This design was run with a modified .lib file in place of the original IHP SG13G2 PDK's. Gate delays, capacitances and power were changed (see the excerpt below), so these are not the results of the original IHP SG13G2. The PDK's .lef, .gds and wire RC files are unchanged.

### src/rtl/multicycle_rv_pkg.sv
// Shared definitions for the multicycle RISC-V core: opcodes, FSM state
// encodings, ALU control and immediate extraction helpers.
// Imported by multicycle_rv_core.
package multicycle_rv_pkg;

  localparam logic [6:0] OP_LD     = 7'b0000011;
  localparam logic [6:0] OP_SD     = 7'b0100011;
  localparam logic [6:0] OP_RTYPE  = 7'b0110011;
  localparam logic [6:0] OP_ADDI   = 7'b0010011;
  localparam logic [6:0] OP_BEQ    = 7'b1100011;
  localparam logic [6:0] OP_EBREAK = 7'b1110011;

  typedef logic [2:0] state_t;

  localparam state_t ST_FETCH  = 3'd0;
  localparam state_t ST_DECODE = 3'd1;
  localparam state_t ST_EXEC   = 3'd2;
  localparam state_t ST_MEM    = 3'd3;
  localparam state_t ST_WB     = 3'd4;
  localparam state_t ST_HALT   = 3'd5;

  typedef enum logic [1:0] {
    AluAdd,
    AluSub,
    AluAnd,
    AluOr
  } alu_op_e;

  function automatic alu_op_e rtype_alu_op(input logic [2:0] funct3, input logic funct7_b5);
    case (funct3)
      3'b000:  return funct7_b5 ? AluSub : AluAdd;
      3'b111:  return AluAnd;
      3'b110:  return AluOr;
      default: return AluAdd;
    endcase
  endfunction

  // Immediates, sign-extended to 32 bits; the core widens them to XLEN.
  function automatic logic [31:0] imm_i(input logic [31:0] ir);
    return {{20{ir[31]}}, ir[31:20]};
  endfunction

  function automatic logic [31:0] imm_s(input logic [31:0] ir);
    return {{20{ir[31]}}, ir[31:25], ir[11:7]};
  endfunction

  function automatic logic [31:0] imm_b(input logic [31:0] ir);
    return {{19{ir[31]}}, ir[31], ir[7], ir[30:25], ir[11:8], 1'b0};
  endfunction

endpackage

### src/rtl/multicycle_rv_core_regfile.sv
// core_regfile: 32 x XLEN integer register file.
// Ports: clk_i; two combinational read ports (raddr_a_i/rdata_a_o,
// raddr_b_i/rdata_b_o); one synchronous write port (we_i, waddr_i, wdata_i).
// x0 always reads zero and ignores writes. Contents are not reset.
module core_regfile #(
  parameter int unsigned XLEN = 64
) (
  input  logic            clk_i,
  input  logic            we_i,
  input  logic [4:0]      waddr_i,
  input  logic [XLEN-1:0] wdata_i,
  input  logic [4:0]      raddr_a_i,
  input  logic [4:0]      raddr_b_i,
  output logic [XLEN-1:0] rdata_a_o,
  output logic [XLEN-1:0] rdata_b_o
);

  logic [XLEN-1:0] regs_q [32];

  always_ff @(posedge clk_i) begin
    if (we_i && (waddr_i != 5'd0)) begin
      regs_q[waddr_i] <= wdata_i;
    end
  end

  assign rdata_a_o = (raddr_a_i == 5'd0) ? '0 : regs_q[raddr_a_i];
  assign rdata_b_o = (raddr_b_i == 5'd0) ? '0 : regs_q[raddr_b_i];

endmodule

### src/rtl/multicycle_rv_core.sv
// multicycle_rv_core: XLEN-parametrised multicycle RISC-V integer core
// (add/sub/and/or, addi, ld, sd, beq, ebreak) with a unified memory port.
// Ports:
//   clock, reset            - clock, synchronous active-high reset
//   mem_req/mem_we/mem_addr/mem_wdata (out), mem_rdata/mem_ready (in)
//                           - req/ready memory handshake, variable latency
//   halted, fault           - core stopped; stop caused by illegal op/misalignment
//   pc_out                  - current PC
// Optional: define MULTICYCLE_RV_CORE_PERF_EN to add cycle_cnt and
// instret_cnt (64-bit) performance counter outputs.
module multicycle_rv_core
  import multicycle_rv_pkg::*;
#(
  parameter int unsigned XLEN     = 64,
  parameter int unsigned ADDR_W   = 16,
  parameter int unsigned RESET_PC = 0
) (
  input  logic              clock,
  input  logic              reset,
  output logic              mem_req,
  output logic              mem_we,
  output logic [ADDR_W-1:0] mem_addr,
  output logic [XLEN-1:0]   mem_wdata,
  input  logic [XLEN-1:0]   mem_rdata,
  input  logic              mem_ready,
  output logic              halted,
  output logic              fault,
  output logic [ADDR_W-1:0] pc_out
`ifdef MULTICYCLE_RV_CORE_PERF_EN
  ,
  output logic [63:0]       cycle_cnt,
  output logic [63:0]       instret_cnt
`endif
);

  state_t            state_q, state_d;
  logic [ADDR_W-1:0] pc_q, pc_d, oldpc_q, oldpc_d;
  logic [31:0]       ir_q, ir_d;
  logic [XLEN-1:0]   a_q, a_d, b_q, b_d, alu_q, alu_d, mdr_q, mdr_d;
  logic              mem_req_q, mem_req_d, mem_we_q, mem_we_d;
  logic [ADDR_W-1:0] mem_addr_q, mem_addr_d;
  logic [XLEN-1:0]   mem_wdata_q, mem_wdata_d;
  logic              fault_q, fault_d;

  logic [6:0] opcode, funct7;
  logic [4:0] rd, rs1, rs2;
  logic [2:0] funct3;

  assign opcode = ir_q[6:0];
  assign rd     = ir_q[11:7];
  assign funct3 = ir_q[14:12];
  assign rs1    = ir_q[19:15];
  assign rs2    = ir_q[24:20];
  assign funct7 = ir_q[31:25];

  logic            rf_we;
  logic [XLEN-1:0] rf_wdata, rf_rdata_a, rf_rdata_b;

  assign rf_wdata = (opcode == OP_LD) ? mdr_q : alu_q;

  core_regfile #(
    .XLEN(XLEN)
  ) u_regfile (
    .clk_i    (clock),
    .we_i     (rf_we),
    .waddr_i  (rd),
    .wdata_i  (rf_wdata),
    .raddr_a_i(rs1),
    .raddr_b_i(rs2),
    .rdata_a_o(rf_rdata_a),
    .rdata_b_o(rf_rdata_b)
  );

  // A 64-bit memory word holds two instructions; pc[2] picks the half.
  logic [31:0] instr;
  assign instr = (XLEN == 64 && pc_q[2]) ? mem_rdata[XLEN-1 -: 32] : mem_rdata[31:0];

  logic legal;
  always_comb begin
    case (opcode)
      OP_RTYPE: legal = ((funct3 == 3'b000) && ((funct7 == 7'b0000000) ||
                                                (funct7 == 7'b0100000))) ||
                        (((funct3 == 3'b111) || (funct3 == 3'b110)) && (funct7 == 7'b0000000));
      OP_ADDI:  legal = (funct3 == 3'b000);
      OP_LD:    legal = (funct3 == 3'b011);
      OP_SD:    legal = (funct3 == 3'b011);
      OP_BEQ:   legal = (funct3 == 3'b000);
      default:  legal = 1'b0;
    endcase
  end

  logic [31:0]       imm32;
  logic [XLEN-1:0]   imm_x, op_b, alu_res;
  alu_op_e           alu_op;
  logic              misaligned;
  logic [ADDR_W-1:0] br_target, pc_after_beq;

  always_comb begin
    imm32   = (opcode == OP_SD) ? imm_s(ir_q) : imm_i(ir_q);
    imm_x   = XLEN'(signed'(imm32));
    op_b    = (opcode == OP_RTYPE) ? b_q : imm_x;
    alu_op  = (opcode == OP_RTYPE) ? rtype_alu_op(funct3, funct7[5]) : AluAdd;
    alu_res = a_q + op_b;
    unique case (alu_op)
      AluAdd: alu_res = a_q + op_b;
      AluSub: alu_res = a_q - op_b;
      AluAnd: alu_res = a_q & op_b;
      AluOr:  alu_res = a_q | op_b;
      default: alu_res = a_q + op_b;
    endcase
    misaligned   = |(alu_res[2:0] & 3'(XLEN / 8 - 1));
    br_target    = oldpc_q + ADDR_W'(imm_b(ir_q));
    pc_after_beq = (a_q == b_q) ? br_target : pc_q;
  end

  // Memory outputs are registered: every transition into FETCH or MEM
  // launches its request on the same edge, so a request only takes a separate
  // cycle to launch right after reset.
  always_comb begin
    state_d     = state_q;
    pc_d        = pc_q;
    oldpc_d     = oldpc_q;
    ir_d        = ir_q;
    a_d         = a_q;
    b_d         = b_q;
    alu_d       = alu_q;
    mdr_d       = mdr_q;
    mem_req_d   = mem_req_q;
    mem_we_d    = mem_we_q;
    mem_addr_d  = mem_addr_q;
    mem_wdata_d = mem_wdata_q;
    fault_d     = fault_q;
    rf_we       = 1'b0;

    unique case (state_q)
      ST_FETCH: begin
        if (!mem_req_q) begin
          mem_req_d  = 1'b1;
          mem_we_d   = 1'b0;
          mem_addr_d = pc_q;
        end else if (mem_ready) begin
          ir_d      = instr;
          oldpc_d   = pc_q;
          pc_d      = pc_q + ADDR_W'(4);
          mem_req_d = 1'b0;
          state_d   = ST_DECODE;
        end
      end
      ST_DECODE: begin
        a_d = rf_rdata_a;
        b_d = rf_rdata_b;
        if (opcode == OP_EBREAK) begin
          state_d = ST_HALT;
          fault_d = 1'b0;
        end else if (!legal) begin
          state_d = ST_HALT;
          fault_d = 1'b1;
        end else begin
          state_d = ST_EXEC;
        end
      end
      ST_EXEC: begin
        case (opcode)
          OP_RTYPE, OP_ADDI: begin
            alu_d   = alu_res;
            state_d = ST_WB;
          end
          OP_LD, OP_SD: begin
            alu_d = alu_res;
            if (misaligned) begin
              state_d = ST_HALT;
              fault_d = 1'b1;
            end else begin
              state_d    = ST_MEM;
              mem_req_d  = 1'b1;
              mem_we_d   = (opcode == OP_SD);
              mem_addr_d = alu_res[ADDR_W-1:0];
              if (opcode == OP_SD) begin
                mem_wdata_d = b_q;
              end
            end
          end
          OP_BEQ: begin
            pc_d       = pc_after_beq;
            state_d    = ST_FETCH;
            mem_req_d  = 1'b1;
            mem_we_d   = 1'b0;
            mem_addr_d = pc_after_beq;
          end
          default: begin
            state_d = ST_HALT;
            fault_d = 1'b1;
          end
        endcase
      end
      ST_MEM: begin
        if (mem_ready) begin
          if (opcode == OP_LD) begin
            mdr_d     = mem_rdata;
            mem_req_d = 1'b0;
            state_d   = ST_WB;
          end else begin
            state_d    = ST_FETCH;
            mem_req_d  = 1'b1;
            mem_we_d   = 1'b0;
            mem_addr_d = pc_q;
          end
        end
      end
      ST_WB: begin
        rf_we      = 1'b1;
        state_d    = ST_FETCH;
        mem_req_d  = 1'b1;
        mem_we_d   = 1'b0;
        mem_addr_d = pc_q;
      end
      ST_HALT: begin
        mem_req_d = 1'b0;
      end
      default: begin
        state_d   = ST_HALT;
        mem_req_d = 1'b0;
      end
    endcase
  end

  always_ff @(posedge clock) begin
    if (reset) begin
      state_q     <= ST_FETCH;
      pc_q        <= ADDR_W'(RESET_PC);
      oldpc_q     <= '0;
      ir_q        <= '0;
      a_q         <= '0;
      b_q         <= '0;
      alu_q       <= '0;
      mdr_q       <= '0;
      mem_req_q   <= 1'b0;
      mem_we_q    <= 1'b0;
      mem_addr_q  <= '0;
      mem_wdata_q <= '0;
      fault_q     <= 1'b0;
    end else begin
      state_q     <= state_d;
      pc_q        <= pc_d;
      oldpc_q     <= oldpc_d;
      ir_q        <= ir_d;
      a_q         <= a_d;
      b_q         <= b_d;
      alu_q       <= alu_d;
      mdr_q       <= mdr_d;
      mem_req_q   <= mem_req_d;
      mem_we_q    <= mem_we_d;
      mem_addr_q  <= mem_addr_d;
      mem_wdata_q <= mem_wdata_d;
      fault_q     <= fault_d;
    end
  end

  assign mem_req   = mem_req_q;
  assign mem_we    = mem_we_q;
  assign mem_addr  = mem_addr_q;
  assign mem_wdata = mem_wdata_q;
  assign halted    = (state_q == ST_HALT);
  assign fault     = fault_q;
  assign pc_out    = pc_q;

`ifdef MULTICYCLE_RV_CORE_PERF_EN
  logic [63:0] cycle_cnt_q, instret_cnt_q;
  logic        retire;

  // Only WB, MEM(sd) and EXEC(beq) ever move into FETCH.
  assign retire = (state_q != ST_FETCH) && (state_d == ST_FETCH);

  always_ff @(posedge clock) begin
    if (reset) begin
      cycle_cnt_q   <= '0;
      instret_cnt_q <= '0;
    end else begin
      if (state_q != ST_HALT) begin
        cycle_cnt_q <= cycle_cnt_q + 64'd1;
      end
      if (retire) begin
        instret_cnt_q <= instret_cnt_q + 64'd1;
      end
    end
  end

  assign cycle_cnt   = cycle_cnt_q;
  assign instret_cnt = instret_cnt_q;
`endif

endmodule
### config.mk
export PLATFORM = ihp-sg13g2
export DESIGN_NAME = multicycle_rv_core
export DESIGN_NICKNAME = d
export VERILOG_FILES = /design/src/rtl/multicycle_rv_pkg.sv /design/src/rtl/multicycle_rv_core_regfile.sv /design/src/rtl/multicycle_rv_core.sv
export SDC_FILE = /design/constraint.sdc
export NUM_CORES = 2
export LEC_CHECK = 0
export CAP_MARGIN = 20
export CORE_AREA = 22 22 760 763
export DETAILED_ROUTE_END_ITERATION = 16
export DIE_AREA = 0 0 782 785
export DONT_BUFFER_PORTS = 1
export HOLD_SLACK_MARGIN = 0.12
export LIB_FILES = /design/modified/sg13g2_stdcell_typ_1p20V_25C.lib
export PLACE_DENSITY = 0.65
export SETUP_SLACK_MARGIN = 0.1
export SLEW_MARGIN = 20
export SYNTH_ARGS = -nofsm -noshare
export SYNTH_HDL_FRONTEND = slang
export SYNTH_SLANG_ARGS = --single-unit
### constraint.sdc
create_clock -name clock -period 3.25 [get_ports clock]
set_input_delay 0.1625 -clock clock [delete_from_list [all_inputs] [get_ports clock]]
set_output_delay 0.1625 -clock clock [all_outputs]
set_load 0.01 [all_outputs]
### ihp-sg13g2_excerpts/config.mk
# From ihp-sg13g2/config.mk (excerpt)
# The design's config.mk overrides what is set with ?=.
export DONT_USE_CELLS += \
sg13g2_lgcp_1 \
sg13g2_sighold \
sg13g2_slgcp_1 \
sg13g2_dfrbp_2
export IO_PLACER_V ?= Metal2
export IO_PLACER_H ?= Metal3
export MIN_ROUTING_LAYER    ?= Metal2
export MAX_ROUTING_LAYER    ?= Metal5
### ihp-sg13g2_excerpts/tech.lef
# From ihp-sg13g2/lef/sg13g2_tech.lef (excerpt)
LAYER Metal2
  TYPE ROUTING ;
  DIRECTION VERTICAL ;
  PITCH 0.48 ;
  WIDTH 0.20 ;
END Metal2
LAYER Metal3
  TYPE ROUTING ;
  DIRECTION HORIZONTAL ;
  PITCH 0.42 ;
  WIDTH 0.20 ;
END Metal3
LAYER Metal4
  TYPE ROUTING ;
  DIRECTION VERTICAL ;
  PITCH 0.48 ;
  WIDTH 0.20 ;
END Metal4
LAYER Metal5
  TYPE ROUTING ;
  DIRECTION HORIZONTAL ;
  PITCH 0.42 ;
  WIDTH 0.20 ;
END Metal5
# From ihp-sg13g2/lef/sg13g2_stdcell.lef (excerpt)
SITE CoreSite
  CLASS CORE ;
  SIZE 0.48 BY 3.78 ;
END CoreSite
### ihp-sg13g2_excerpts/setRC.tcl
# From ihp-sg13g2/setRC.tcl (excerpt)
# Resistance in kohm and capacitance in pF, per um of wire. Final timing uses extracted values instead.
set_layer_rc -layer Metal2 -resistance 2.53519E-03 -capacitance 1.69121E-04
set_layer_rc -layer Metal3 -resistance 1.54329E-03 -capacitance 1.82832E-04
set_layer_rc -layer Metal4 -resistance 6.31424E-04 -capacitance 1.66454E-04
set_layer_rc -layer Metal5 -resistance 6.84051E-04 -capacitance 8.57431E-05
set_wire_rc -signal -resistance 2.07259E-03 -capacitance 1.73072E-04
set_wire_rc -clock -resistance 2.48603E-03 -capacitance 1.44812E-04
### ihp-sg13g2_excerpts/modified/cells.lib
/* modified .lib: these are not the original PDK's values */
/* An excerpt, not the whole library; the values are the modified ones that the flow read. It holds,
   for a selection of cell families, the type with the most instances after synthesis. Some cells of
   the worst setup path after synthesis are included. Delay tables are given for some arcs of that
   path, cut to the rows and columns near its slews and loads. Where several tables fit an arc's
   edges, the slowest sets its delay; tables that set no delay on this path are left out. Further
   tables are examples, with their first few index points only. Other cells, attributes and tables
   are omitted. */
/* /design/modified/sg13g2_stdcell_typ_1p20V_25C.lib (modified) */
library (sg13g2_stdcell_typ_1p20V_25C) {
  delay_model : table_lookup;
  capacitive_load_unit (1,pf);
  leakage_power_unit : "1pW";
  time_unit : "1ns";
  voltage_unit : "1V";
  nom_voltage : 1.2;
  power_lut_template (POWER_7x7ds1) {
    variable_1 : input_transition_time;
    variable_2 : total_output_net_capacitance;
  }
  lu_table_template (TIMING_DELAY_7x7ds1) {
    variable_1 : input_net_transition;
    variable_2 : total_output_net_capacitance;
  }
  power_lut_template (passive_POWER_7x1ds1) {
    variable_1 : input_transition_time;
  }
  cell (sg13g2_a21oi_1) {
    area : 9.072;
    cell_leakage_power : 157.978;
    pin (Y) {
      direction : "output";
      function : "!((A1*A2)+B1)";
      internal_power () {
        related_pin : "B1";
        rise_power (POWER_7x7ds1) {
          index_1 ("0.0186, 0.0966, 0.174");
          index_2 ("0.001, 0.0234, 0.039");
          values ( \
            "0.0015213, 0.00182483, 0.00179683", \
            "0.00148097, 0.00165601, 0.00168859", \
            "0.00158544, 0.00160408, 0.00164444" \
          );
        }
      }
    }
    pin (A1) {
      direction : "input";
      capacitance : 0.00259197;
    }
    pin (A2) {
      direction : "input";
      capacitance : 0.00262256;
    }
    pin (B1) {
      direction : "input";
      capacitance : 0.00247533;
    }
  }
  cell (sg13g2_a21oi_2) {
    area : 14.5152;
    pin (Y) {
      direction : "output";
      function : "!((A1*A2)+B1)";
      timing () {
        related_pin : "A2";
        timing_sense : negative_unate;
        timing_type : combinational;
        cell_fall (TIMING_DELAY_7x7ds1) {
          index_1 ("0.0186, 0.0966");
          index_2 ("0.001, 0.0468, 0.078");
          values ( \
            "0.0256568, 0.0868927, 0.127301", \
            "0.0432813, 0.110447, 0.151175" \
          );
        }
      }
    }
    pin (A1) {
      direction : "input";
      capacitance : 0.00499921;
    }
    pin (A2) {
      direction : "input";
      capacitance : 0.00522904;
    }
    pin (B1) {
      direction : "input";
      capacitance : 0.00485049;
    }
  }
  cell (sg13g2_and2_1) {
    area : 9.072;
    cell_leakage_power : 112.84;
    pin (X) {
      direction : "output";
      function : "(A*B)";
      timing () {
        related_pin : "A";
        timing_sense : positive_unate;
        timing_type : combinational;
        cell_rise (TIMING_DELAY_7x7ds1) {
          index_1 ("0.0186, 0.0966, 0.174");
          index_2 ("0.001, 0.0234, 0.039");
          values ( \
            "0.0477342, 0.097259, 0.128725", \
            "0.0709108, 0.121136, 0.152548", \
            "0.0861199, 0.13694, 0.168515" \
          );
        }
      }
    }
    pin (A) {
      direction : "input";
      capacitance : 0.00193235;
    }
    pin (B) {
      direction : "input";
      capacitance : 0.00192745;
    }
  }
  cell (sg13g2_buf_1) {
    area : 7.2576;
    cell_leakage_power : 124.658;
    pin (X) {
      direction : "output";
      function : "A";
    }
    pin (A) {
      direction : "input";
      capacitance : 0.00187861;
    }
  }
  cell (sg13g2_buf_4) {
    area : 14.5152;
    pin (X) {
      direction : "output";
      function : "A";
      timing () {
        related_pin : "A";
        timing_sense : positive_unate;
        timing_type : combinational;
        cell_rise (TIMING_DELAY_7x7ds1) {
          index_1 ("0.0186, 0.0966");
          index_2 ("0.001, 0.0936, 0.156");
          values ( \
            "0.0488953, 0.101066, 0.131441", \
            "0.0776678, 0.130654, 0.160871" \
          );
        }
      }
    }
    pin (A) {
      direction : "input";
      capacitance : 0.00307278;
    }
  }
  cell (sg13g2_dfrbpq_1) {
    area : 48.9888;
    cell_leakage_power : 607.514;
    pin (Q) {
      direction : "output";
      function : "IQ";
      timing () {
        related_pin : "CLK";
        timing_sense : non_unate;
        timing_type : rising_edge;
        cell_rise (TIMING_DELAY_7x7ds1) {
          index_1 ("0.0186, 0.0966");
          index_2 ("0.001, 0.0234, 0.039");
          values ( \
            "0.0859716, 0.121856, 0.14568", \
            "0.106636, 0.142836, 0.166724" \
          );
        }
      }
    }
    pin (CLK) {
      direction : "input";
      capacitance : 0.00216035;
      internal_power () {
        rise_power (passive_POWER_7x1ds1) {
          index_1 ("0.0186, 0.0966");
          values ( \
            "0.0100526, 0.00970106" \
          );
        }
      }
    }
    pin (D) {
      direction : "input";
      capacitance : 0.0011073;
    }
    pin (RESET_B) {
      direction : "input";
      capacitance : 0.00396759;
    }
    ff (IQ,IQN) {
      clear : "RESET_B'";
      clocked_on : "CLK";
      next_state : "D";
    }
  }
  cell (sg13g2_inv_1) {
    area : 5.4432;
    cell_leakage_power : 57.9629;
    pin (Y) {
      direction : "output";
      function : "!(A)";
      timing () {
        related_pin : "A";
        timing_sense : negative_unate;
        timing_type : combinational;
        cell_rise (TIMING_DELAY_7x7ds1) {
          index_1 ("0.0186, 0.0966");
          index_2 ("0.001, 0.0234, 0.039");
          values ( \
            "0.0170687, 0.0704644, 0.106354", \
            "0.0330617, 0.105725, 0.143044" \
          );
        }
      }
    }
    pin (A) {
      direction : "input";
      capacitance : 0.00283878;
    }
  }
  cell (sg13g2_mux2_1) {
    area : 18.144;
    pin (X) {
      direction : "output";
      function : "(!S*A0)+(S*A1)";
      timing () {
        related_pin : "S";
        timing_sense : negative_unate;
        timing_type : combinational;
        when : "(A0 * !A1)";
        cell_fall (TIMING_DELAY_7x7ds1) {
          index_1 ("0.0186, 0.0966");
          index_2 ("0.001, 0.0234");
          values ( \
            "0.131677, 0.19445", \
            "0.163392, 0.226097" \
          );
        }
      }
    }
    pin (A0) {
      direction : "input";
      capacitance : 0.00233566;
    }
    pin (A1) {
      direction : "input";
      capacitance : 0.00242307;
    }
    pin (S) {
      direction : "input";
      capacitance : 0.00424226;
    }
  }
  cell (sg13g2_mux4_1) {
    area : 38.1024;
    cell_leakage_power : 418.478;
    pin (X) {
      direction : "output";
      function : "(A0*(!S0*!S1))+(A1*(S0*!S1))+(A2*(!S0*S1))+(A3*(S0*S1))";
      internal_power () {
        related_pin : "S1";
        rise_power (POWER_7x7ds1) {
          index_1 ("0.0186, 0.0966");
          index_2 ("0.001, 0.0234, 0.039");
          values ( \
            "0.00557735, 0.00580175, 0.00583603", \
            "0.0057974, 0.0060692, 0.00608705" \
          );
        }
      }
    }
    pin (A0) {
      direction : "input";
      capacitance : 0.00233722;
    }
    pin (A1) {
      direction : "input";
      capacitance : 0.00231818;
    }
    pin (A2) {
      direction : "input";
      capacitance : 0.00233608;
    }
    pin (A3) {
      direction : "input";
      capacitance : 0.00238796;
    }
    pin (S0) {
      direction : "input";
      capacitance : 0.00692898;
    }
    pin (S1) {
      direction : "input";
      capacitance : 0.00421516;
    }
  }
  cell (sg13g2_nand2_1) {
    area : 7.2576;
    cell_leakage_power : 112.119;
    pin (Y) {
      direction : "output";
      function : "!(A*B)";
    }
    pin (A) {
      direction : "input";
      capacitance : 0.00274163;
    }
    pin (B) {
      direction : "input";
      capacitance : 0.00282921;
    }
  }
  cell (sg13g2_nand2_2) {
    area : 10.8864;
    pin (Y) {
      direction : "output";
      function : "!(A*B)";
      timing () {
        related_pin : "B";
        timing_sense : negative_unate;
        timing_type : combinational;
        cell_fall (TIMING_DELAY_7x7ds1) {
          index_1 ("0.0186, 0.0966");
          index_2 ("0.001, 0.0468, 0.078");
          values ( \
            "0.0251548, 0.0998887, 0.149758", \
            "0.0430166, 0.127615, 0.178021" \
          );
        }
      }
    }
    pin (A) {
      direction : "input";
      capacitance : 0.00531204;
    }
    pin (B) {
      direction : "input";
      capacitance : 0.00542747;
    }
  }
  cell (sg13g2_nor2_1) {
    area : 7.2576;
    cell_leakage_power : 127.702;
    pin (Y) {
      direction : "output";
      function : "!(A+B)";
    }
    pin (A) {
      direction : "input";
      capacitance : 0.00200685;
    }
    pin (B) {
      direction : "input";
      capacitance : 0.00192658;
    }
  }
  cell (sg13g2_nor3_2) {
    area : 16.3296;
    pin (Y) {
      direction : "output";
      function : "!(A+B+C)";
      timing () {
        related_pin : "C";
        timing_sense : negative_unate;
        timing_type : combinational;
        cell_rise (TIMING_DELAY_7x7ds1) {
          index_1 ("0.0186, 0.0966");
          index_2 ("0.001, 0.0468, 0.078");
          values ( \
            "0.0245379, 0.134369, 0.207102", \
            "0.0368495, 0.149905, 0.223018" \
          );
        }
      }
    }
    pin (A) {
      direction : "input";
      capacitance : 0.0038014;
    }
    pin (B) {
      direction : "input";
      capacitance : 0.00379619;
    }
    pin (C) {
      direction : "input";
      capacitance : 0.00367742;
    }
  }
  cell (sg13g2_o21ai_1) {
    area : 9.072;
    cell_leakage_power : 126.64;
    pin (Y) {
      direction : "output";
      function : "!((A1+A2)*B1)";
      timing () {
        related_pin : "A1";
        timing_sense : negative_unate;
        timing_type : combinational;
        cell_rise (TIMING_DELAY_7x7ds1) {
          index_1 ("0.0186, 0.0966, 0.174");
          index_2 ("0.001, 0.0234, 0.039");
          values ( \
            "0.0454522, 0.152066, 0.225069", \
            "0.0648368, 0.174102, 0.247297", \
            "0.0774411, 0.19296, 0.266423" \
          );
        }
      }
    }
    pin (A1) {
      direction : "input";
      capacitance : 0.00259609;
    }
    pin (A2) {
      direction : "input";
      capacitance : 0.00257226;
    }
    pin (B1) {
      direction : "input";
      capacitance : 0.00247142;
    }
  }
  cell (sg13g2_or2_1) {
    area : 9.072;
    cell_leakage_power : 111.448;
    pin (X) {
      direction : "output";
      function : "(A+B)";
      timing () {
        related_pin : "B";
        timing_sense : positive_unate;
        timing_type : combinational;
        cell_fall (TIMING_DELAY_7x7ds1) {
          index_1 ("0.0186, 0.0966, 0.174");
          index_2 ("0.001, 0.0234, 0.039");
          values ( \
            "0.0550504, 0.0965088, 0.119457", \
            "0.0755053, 0.117517, 0.140673", \
            "0.0900128, 0.132995, 0.1563" \
          );
        }
      }
    }
    pin (A) {
      direction : "input";
      capacitance : 0.001975;
    }
    pin (B) {
      direction : "input";
      capacitance : 0.0018377;
    }
  }
  cell (sg13g2_tiehi) {
    area : 7.2576;
    cell_leakage_power : 49.3562;
    pin (L_HI) {
      direction : "output";
      function : "1";
    }
  }
  cell (sg13g2_xnor2_1) {
    area : 14.5152;
    cell_leakage_power : 161.657;
    pin (Y) {
      direction : "output";
      function : "!(A^B)";
      timing () {
        related_pin : "A";
        timing_sense : non_unate;
        timing_type : combinational;
        cell_rise (TIMING_DELAY_7x7ds1) {
          index_1 ("0.0186, 0.0966");
          index_2 ("0.001, 0.0234");
          values ( \
            "0.0402531, 0.137947", \
            "0.060634, 0.161751" \
          );
        }
      }
    }
    pin (A) {
      direction : "input";
      capacitance : 0.00505961;
    }
    pin (B) {
      direction : "input";
      capacitance : 0.00457948;
    }
  }
}
(results with the modified .lib)
# Word-level counts from Yosys, hierarchy flattened
# Memory sizes are Yosys's and may differ from the RTL's. A register that Yosys moved wholly into a read port is not among the register bits.
# Index checks and enable logic that the tools add are counted.
# classes
magnitude_cmp,0
eq_ne,30
n_shift,0
add_sub_neg,4
mul,0
n_mux,56
div_mod_pow,0
n_reduce_logical,31
bitwise,5
# op_table
operator,count
$mux 64,4
$pmux 64 s4,1
$mux 16,8
$add 64x64->64,1
$and 64x64->64,1
$eq 64x64->1,1
$or 64x64->64,1
$pmux 16 s2,2
$pmux 16 s4,1
$sub 64x64->64,1
$mux 32,1
$mux 5,5
$eq 7x6->1 const B,3
$mux 3,7
$reduce_and 4->1,5
$pmux 3 s6,1
$add 16x16->16,1
$add 16x3->16 const B,1
$mux 1,16
$eq 7x7->1 const B,2
$eq 3x3->1 const B,4
$ne 2x2->1 const B,6
$logic_not 5->1,2
$eq 3x2->1 const B,3
other kinds (30),48
# word_totals
reg_bits,406
output_inout_bits,100
ram_bits,2048
word_cells,140
in_bits,67
mem_count,1
mem_bits_ro,0
latch_bits,0
# mem_list
memory,depth,word_bits,read_ports,rd_ports_with_merged_regs,write_ports,line_no,text
u_regfile.regs_q,32,64,2,2,1,multicycle_rv_core_regfile.sv:18,logic [XLEN-1:0] regs_q [32];

# Longest topological paths before layout
# logic_depth
depth_word,9
depth_mapped,49

# Hierarchy
# A second synthesis with hierarchy kept.
# hier_totals
cells_unflattened,11975
hier_area_um2,256936.9
# by_module_without_submodules
module,cells_each,area_each_um2,n_inst,seq_area_each_um2
core_regfile,7776,202104.3,1,97193.8
multicycle_rv_core,4199,54832.6,1,19889.5

# Worst setup path after synthesis
# OpenSTA, ideal clock, no wires.
# synth_path
path_type,register -> register
startpoint,register ir_q[4]
endpoint,register alu_q[60]
arrival_ns,2.734
path_stages_with_launch,47
path_slack_ns,0.450
t_required_ns,3.184
n_path_buf,15
path_cell_list,dfrbpq_1 > buf_16 > nand3b_1 > buf_4 > nor3_2 > buf_8 > mux2_1 > buf_8 > a221oi_1 > buf_8 > mux2_1 > or2_1 > buf_2 > xnor2_1 > or3_1 > a21o_1 > buf_2 > a22oi_1 > (+11 left out) > o21ai_1 > a21oi_1 > o21ai_1 > buf_4 > nand2_1 > a21oi_2 > or3_1 > buf_1 > or2_1 > nand4_1 > buf_4 > a21oi_2 > o21ai_1 > buf_4 > nand2_2 > a22oi_1 > mux2_1 > o21ai_1
# synth_via
elab_chain_cells,5
elab_cells_between_ends,18
# synth_rtl
element,line_no,text
start: declaration,multicycle_rv_core.sv:38,"logic [31:0] ir_q, ir_d;"
start signal: assignment,multicycle_rv_core.sv:246,ir_q <= ir_d;
$eq 7x6->1,"multicycle_rv_core.sv:99, multicycle_rv_core.sv:163",
$mux 5,multicycle_rv_core.sv:99,imm32 = (opcode == OP_SD) ? imm_s(ir_q) : imm_i(ir_q);
$mux 64,multicycle_rv_core.sv:101,op_b = (opcode == OP_RTYPE) ? b_q : imm_x;
$sub 64x64->64 or $add 64x64->64 (tied branches),-,
$pmux 64 s4,multicycle_rv_core.sv:104,unique case (alu_op)
end signal: assignment,multicycle_rv_core.sv:249,alu_q <= alu_d;
end: declaration,multicycle_rv_core.sv:39,"logic [XLEN-1:0] a_q, a_d, b_q, b_d, alu_q, alu_d, mdr_q, mdr_d;"
# Parallel ways exist; a longest one is shown, timed or not.
# A chain may end at the register's enable or synchronous reset.

# Final worst setup path
# layout_path
startpoint,register ir_q[5]
endpoint,register alu_q[58]
# The elaborated chain is that of the path after synthesis.

# The excerpt's cells in the synthesized netlist
# synth_cell_usage
cell,count,total_area_um2
nor2_1,2444,17737.6
a21oi_1,2416,21918.0
dfrbpq_1,2400,117573.1
buf_1,1561,11329.1
mux4_1,1142,43512.9
nand2_1,593,4303.8
o21ai_1,356,3229.6
mux2_1,342,6205.2
inv_1,224,1219.3
xnor2_1,126,1828.9
and2_1,71,644.1
buf_4,45,653.2
or2_1,40,362.9
a21oi_2,13,188.7
nor3_2,4,65.3
nand2_2,3,32.7
tiehi,1,7.3
other types (26),1162,13222.7
all cells,12943,244034.4

# Cell delays on the worst setup path before layout
# OpenSTA, ideal clock, no wires.
# synth_launch
path_type,register -> register
launch_clk_at_ns,0.0000
# synth_path_arcs
cell,arc,edge_in_out,in_slew_ns,load_pF,arc_delay_ns
dfrbpq_1,CLK -> Q,rise -> rise,0.0000,0.0144,0.1024
buf_16,A -> X,rise -> rise,0.0377,0.0254,0.0483
nand3b_1,C -> Y,rise -> fall,0.0146,0.0029,0.0531
buf_4,A -> X,fall -> fall,0.0392,0.0094,0.0540
nor3_2,C -> Y,fall -> rise,0.0160,0.0072,0.0390
buf_8,A -> X,rise -> rise,0.0431,0.0230,0.0527
mux2_1,S -> X,rise -> fall,0.0180,0.0070,0.1482
buf_8,A -> X,fall -> fall,0.0444,0.0235,0.0575
a221oi_1,C1 -> Y,fall -> rise,0.0174,0.0072,0.0673
buf_8,A -> X,rise -> rise,0.1000,0.0276,0.0727
mux2_1,S -> X,rise -> fall,0.0212,0.0040,0.1411
or2_1,A -> X,fall -> fall,0.0360,0.0021,0.0656
(+23 left out),-,-,-,-,-
or3_1,B -> X,fall -> fall,0.0303,0.0018,0.0865
buf_1,A -> X,fall -> fall,0.0198,0.0044,0.0425
or2_1,B -> X,fall -> fall,0.0168,0.0028,0.0578
nand4_1,C -> Y,fall -> rise,0.0175,0.0032,0.0295
buf_4,A -> X,rise -> rise,0.0290,0.0162,0.0613
a21oi_2,A2 -> Y,rise -> fall,0.0234,0.0070,0.0348
o21ai_1,A1 -> Y,fall -> rise,0.0261,0.0032,0.0578
buf_4,A -> X,rise -> rise,0.0470,0.0103,0.0646
nand2_2,B -> Y,rise -> fall,0.0201,0.0025,0.0279
a22oi_1,B1 -> Y,fall -> rise,0.0208,0.0043,0.0487
mux2_1,S -> X,rise -> fall,0.0480,0.0024,0.1476
o21ai_1,A2 -> Y,fall -> rise,0.0318,0.0011,0.0436
# synth_capture
arrival_ns,2.7343
t_required_ns,3.1838
path_slack_ns,0.4496

(results with the modified .lib)
==> flow_metrics.env <==
export IMPL_status="finished, violations left"
export IMPL_violations="fanout limit"
export IMPL_slew_violations=0
export IMPL_syn_area_um2=244000
export IMPL_ir_drop_mv=6.030
export IMPL_ioPinCount=167
export IMPL_cp_end_kind="flip-flop"
export IMPL_die_h_um=785
export IMPL_via_per_inst=6.670
export IMPL_drtPass1Iterations=5
export IMPL_dp_slack_ns=-0.02880
export IMPL_fanout_violations=2
export IMPL_p_sw_share_pct=21.00
export IMPL_synth_seq_cells=2400
export IMPL_cts_root_buffer="buf_16"
export IMPL_p_clk_share_pct=26.8
export IMPL_place_congestion=0.5373
export IMPL_drc_errors=0
export IMPL_detail_route_wl_per_cell_um=38.94
export IMPL_fin_util_pct=52.38
export IMPL_synth_top_area_share_pct=48.18
export IMPL_synth_cell_types=43
export IMPL_start_util_pct=44.88
export IMPL_max_slew_margin_pct=69.97
export IMPL_path_class="flip-flop to flip-flop"
export IMPL_cp_max_fo=8
export IMPL_rsz0062_at_grt="yes"
export IMPL_grt_overflow=0
export IMPL_pwr_share_seq_pct=58.3
export IMPL_cts_buffers=374
export IMPL_ys_seq_area_share_pct=48.18
export IMPL_antenna_left=0
export IMPL_drt_initial_drc_count=7312
export IMPL_setup_viol=0
export IMPL_grt_pass1_wl_um=891500
export IMPL_fp_row_count=195
export IMPL_syn_to_final_growth_pct=16.71
export IMPL_crit_top_cell="o21ai_1"
export IMPL_slowest_stage="mux2_1"
export IMPL_antenna_found_initial=10
export IMPL_layout_commonest_cell="nor2_1"
export IMPL_grt_total_usage_pct=12.61
export IMPL_fin_tns_setup_ns=0
export IMPL_switchingPower_uw=14910
export IMPL_power_per_cell_area_nw_per_um2=249.3
export IMPL_fp_coreArea_um2=543800
export IMPL_yosysWarnings=2
export IMPL_io_buffers=0
export IMPL_yosys_area_top_type="dfrbpq_1"
export IMPL_max_cap_violations=0
export IMPL_drt_metal2_wl_um=295600
export IMPL_synth_ff_type="dfrbpq_1"
export IMPL_startpoint_type="flip-flop"
export IMPL_power_total_uw=71010
export IMPL_insertion_delay_ns=0.30
export IMPL_synthCells=12940
export IMPL_die_area_um2=613900
export IMPL_fin_worst_skew_ns=0.01845
export IMPL_min_period_ns=3.059
export IMPL_fin_crit_sh_pct=94.12
export IMPL_p_comb_share_pct=14.9
export IMPL_max_freq_mhz=326.9
export IMPL_wl_metal3_um=302500
export IMPL_critPathArrivalTime_ns=3.29
export IMPL_h_tree_depth=6
export IMPL_layout_common_cells="2442 x nor2_1, 2412 x a21oi_1, 2400 x tiehi"
export IMPL_route_vias_total=108200
export IMPL_cts_sinks=2400
export IMPL_placedCellCount=15370
export IMPL_syn_area_per_cell_um2=18.86
export IMPL_grt_pass1_vias=106500
export IMPL_finalNetCount=16250
export IMPL_num_tap_cells=0
export IMPL_grt_max_degree=299
export IMPL_dr_wl_metal4_um=31390
export IMPL_timing_final_hold_violations=0
export IMPL_route_final_wire_length_um=631800
export IMPL_regArea_um2=117600
export IMPL_path_clk_slew_ns=0.02
export IMPL_leakage_uw=16.23
export IMPL_min_path_type="flip-flop to flip-flop"
export IMPL_synthTopCellsByArea="dfrbpq_1 48%, mux4_1 18%, a21oi_1 9.0%, nor2_1 7.3%, buf_1 4.6%"
export IMPL_timing_critical_path_buf_inv=8
export IMPL_hpwl_um=486900
export IMPL_final_cells=16230
export IMPL_drive_gt1_share_pct=3.221
export IMPL_multiInputGateArea_um2=111800
export IMPL_n_fill_cell=29020
export IMPL_critical_path_top_delay_family="compound AO/OA/AOI/OAI gates"
export IMPL_cts_tree="done"
export IMPL_intPower_uw=56080
export IMPL_setup_ws_ns=0.1911
export IMPL_crit_path_max_incr_delay_ns=0.16
export IMPL_cp_required_ns=3.48
export IMPL_clock_path_buffers=4
export IMPL_fp_dieW_um=782
export IMPL_worst_pin_slew_ns=0.7529
cell type report:
cell class,instances,area share [%]
flip-flops and latches,2400,41.28
multi-input cells,8600,39.26
repair buffers,2183,6.590
clock buffers,394,6.275
tie cells,2400,6.116
inverters,226,0.4332
diodes,22,0.04204
clock inverters,1,0.002548
routing by layer:
metal / up-vias / GRT usage, % / share of wire (%)
Metal1: 52890 / - / -
Metal2: 51630 / 28.26 / 47
Metal3: 3585 / 22.09 / 48
Metal4: 124 / 0.4825 / 5.0
Metal5: - / 0.09366 / 0.37
synth_stat cells (2+ instances only):
cell type,count
xnor2_1,126
a22oi_1,304
a221oi_1,38
and4_1,5
nand3_1,94
buf_8,22
a21o_1,81
inv_2,2
nand2_1,593
nor3_2,4
or3_1,20
a21oi_2,13
buf_16,5
nor4_1,40
mux2_1,342
and2_1,71
mux4_1,1142
buf_2,83
inv_1,224
a21oi_1,2416
xor2_1,116
and3_1,20
nor2b_2,2
dfrbpq_1,2400
nor4_2,3
nand4_1,28
nand3b_1,14
nand2b_2,3
buf_1,1561
nand2_2,3
nand2b_1,39
nor3_1,123
nor2b_1,100
buf_4,45
or2_1,40
and3_2,6
nor2_1,2444
or4_1,11
o21ai_1,356
stage by stage:
| stage | hold slack, ns | area (µm²) |
|---|---|---|
| 6_report | 0.1520 | 284800 |
| 5_1_grt | 0.1567 | 284700 |
| 4_1_cts | 0.1510 | 283600 |
| 3_5_place_dp | 0.1484 | 260700 |
| 3_3_place_gp | 0.1465 | 260700 |
| 2_1_floorplan | 0.1410 | 261500 |
power by group through the flow:
| stage | sequential [µW] | clock (µW) | combinational [µW] |
|---|---|---|---|
| finish | 41400 | 19000 | 10500 |
| global route | 41600 | 20000 | 11300 |
| CTS | 41400 | 18900 | 10300 |
| detailed placement | 41500 | 0 | 10100 |
| global placement | 41500 | 0 | 9950 |
| floorplan | 41000 | 0 | 7720 |
flip-flops by register name, summed over array words and instances (netlist names), named ones only:
name	count
a_q	64
alu_q	64
b_q	64
fault	1
ir_q	32
mdr_q	64
mem_addr	16
mem_req	1
mem_wdata	64
mem_we	1
oldpc_q	16
pc_out	16
state_q	3
u_regfile.regs_q	1984
worst register-to-register path: cells and delay by family (launching register included):
kind	cells	stage delay, ns
compound gates	16	1.03
buf+inv	8	0.59
flops	1	0.10
xor+xnor	1	0.11
mux	1	0.16
simple gates	13	0.99
cells by family (layout without fill, tap and decap cells):
group / count (synthesis) / in the layout / synth area share, %
flip-flops: 2400 / 2400 / 48.18
multiplexers: 1485 / 1485 / 20.38
buffers and inverters: 1942 / 2804 / 6.030
AO/OA/AOI/OAI: 3209 / 3209 / 12.39
AND/OR/NAND/NOR: 3664 / 3664 / 11.58
XOR/XNOR: 242 / 242 / 1.439
other: 1 / 2422 / 0.002974
final timing paths:
check             startpoint        end  slack (ns)  depth (start not counted)
setup / recovery     ir_q[5]  alu_q[58]        0.19                         39
hold / removal     alu_q[24]  alu_q[24]        0.15                          2
hold reg to reg    alu_q[24]  alu_q[24]        0.15                          2
setup reg to reg     ir_q[5]  alu_q[58]        0.19                         39
what timing repair did:
action                                  in CTS  in global routing
pin swaps                                    5                 47
setup buffers                               13                 53
hold buffers                               301                  0
endpoints found under the setup margin       4                 11
gates resized for setup                      2                 41
endpoints found under the hold margin      412                  0
No activity file was read; power rests on OpenSTA's default activity.
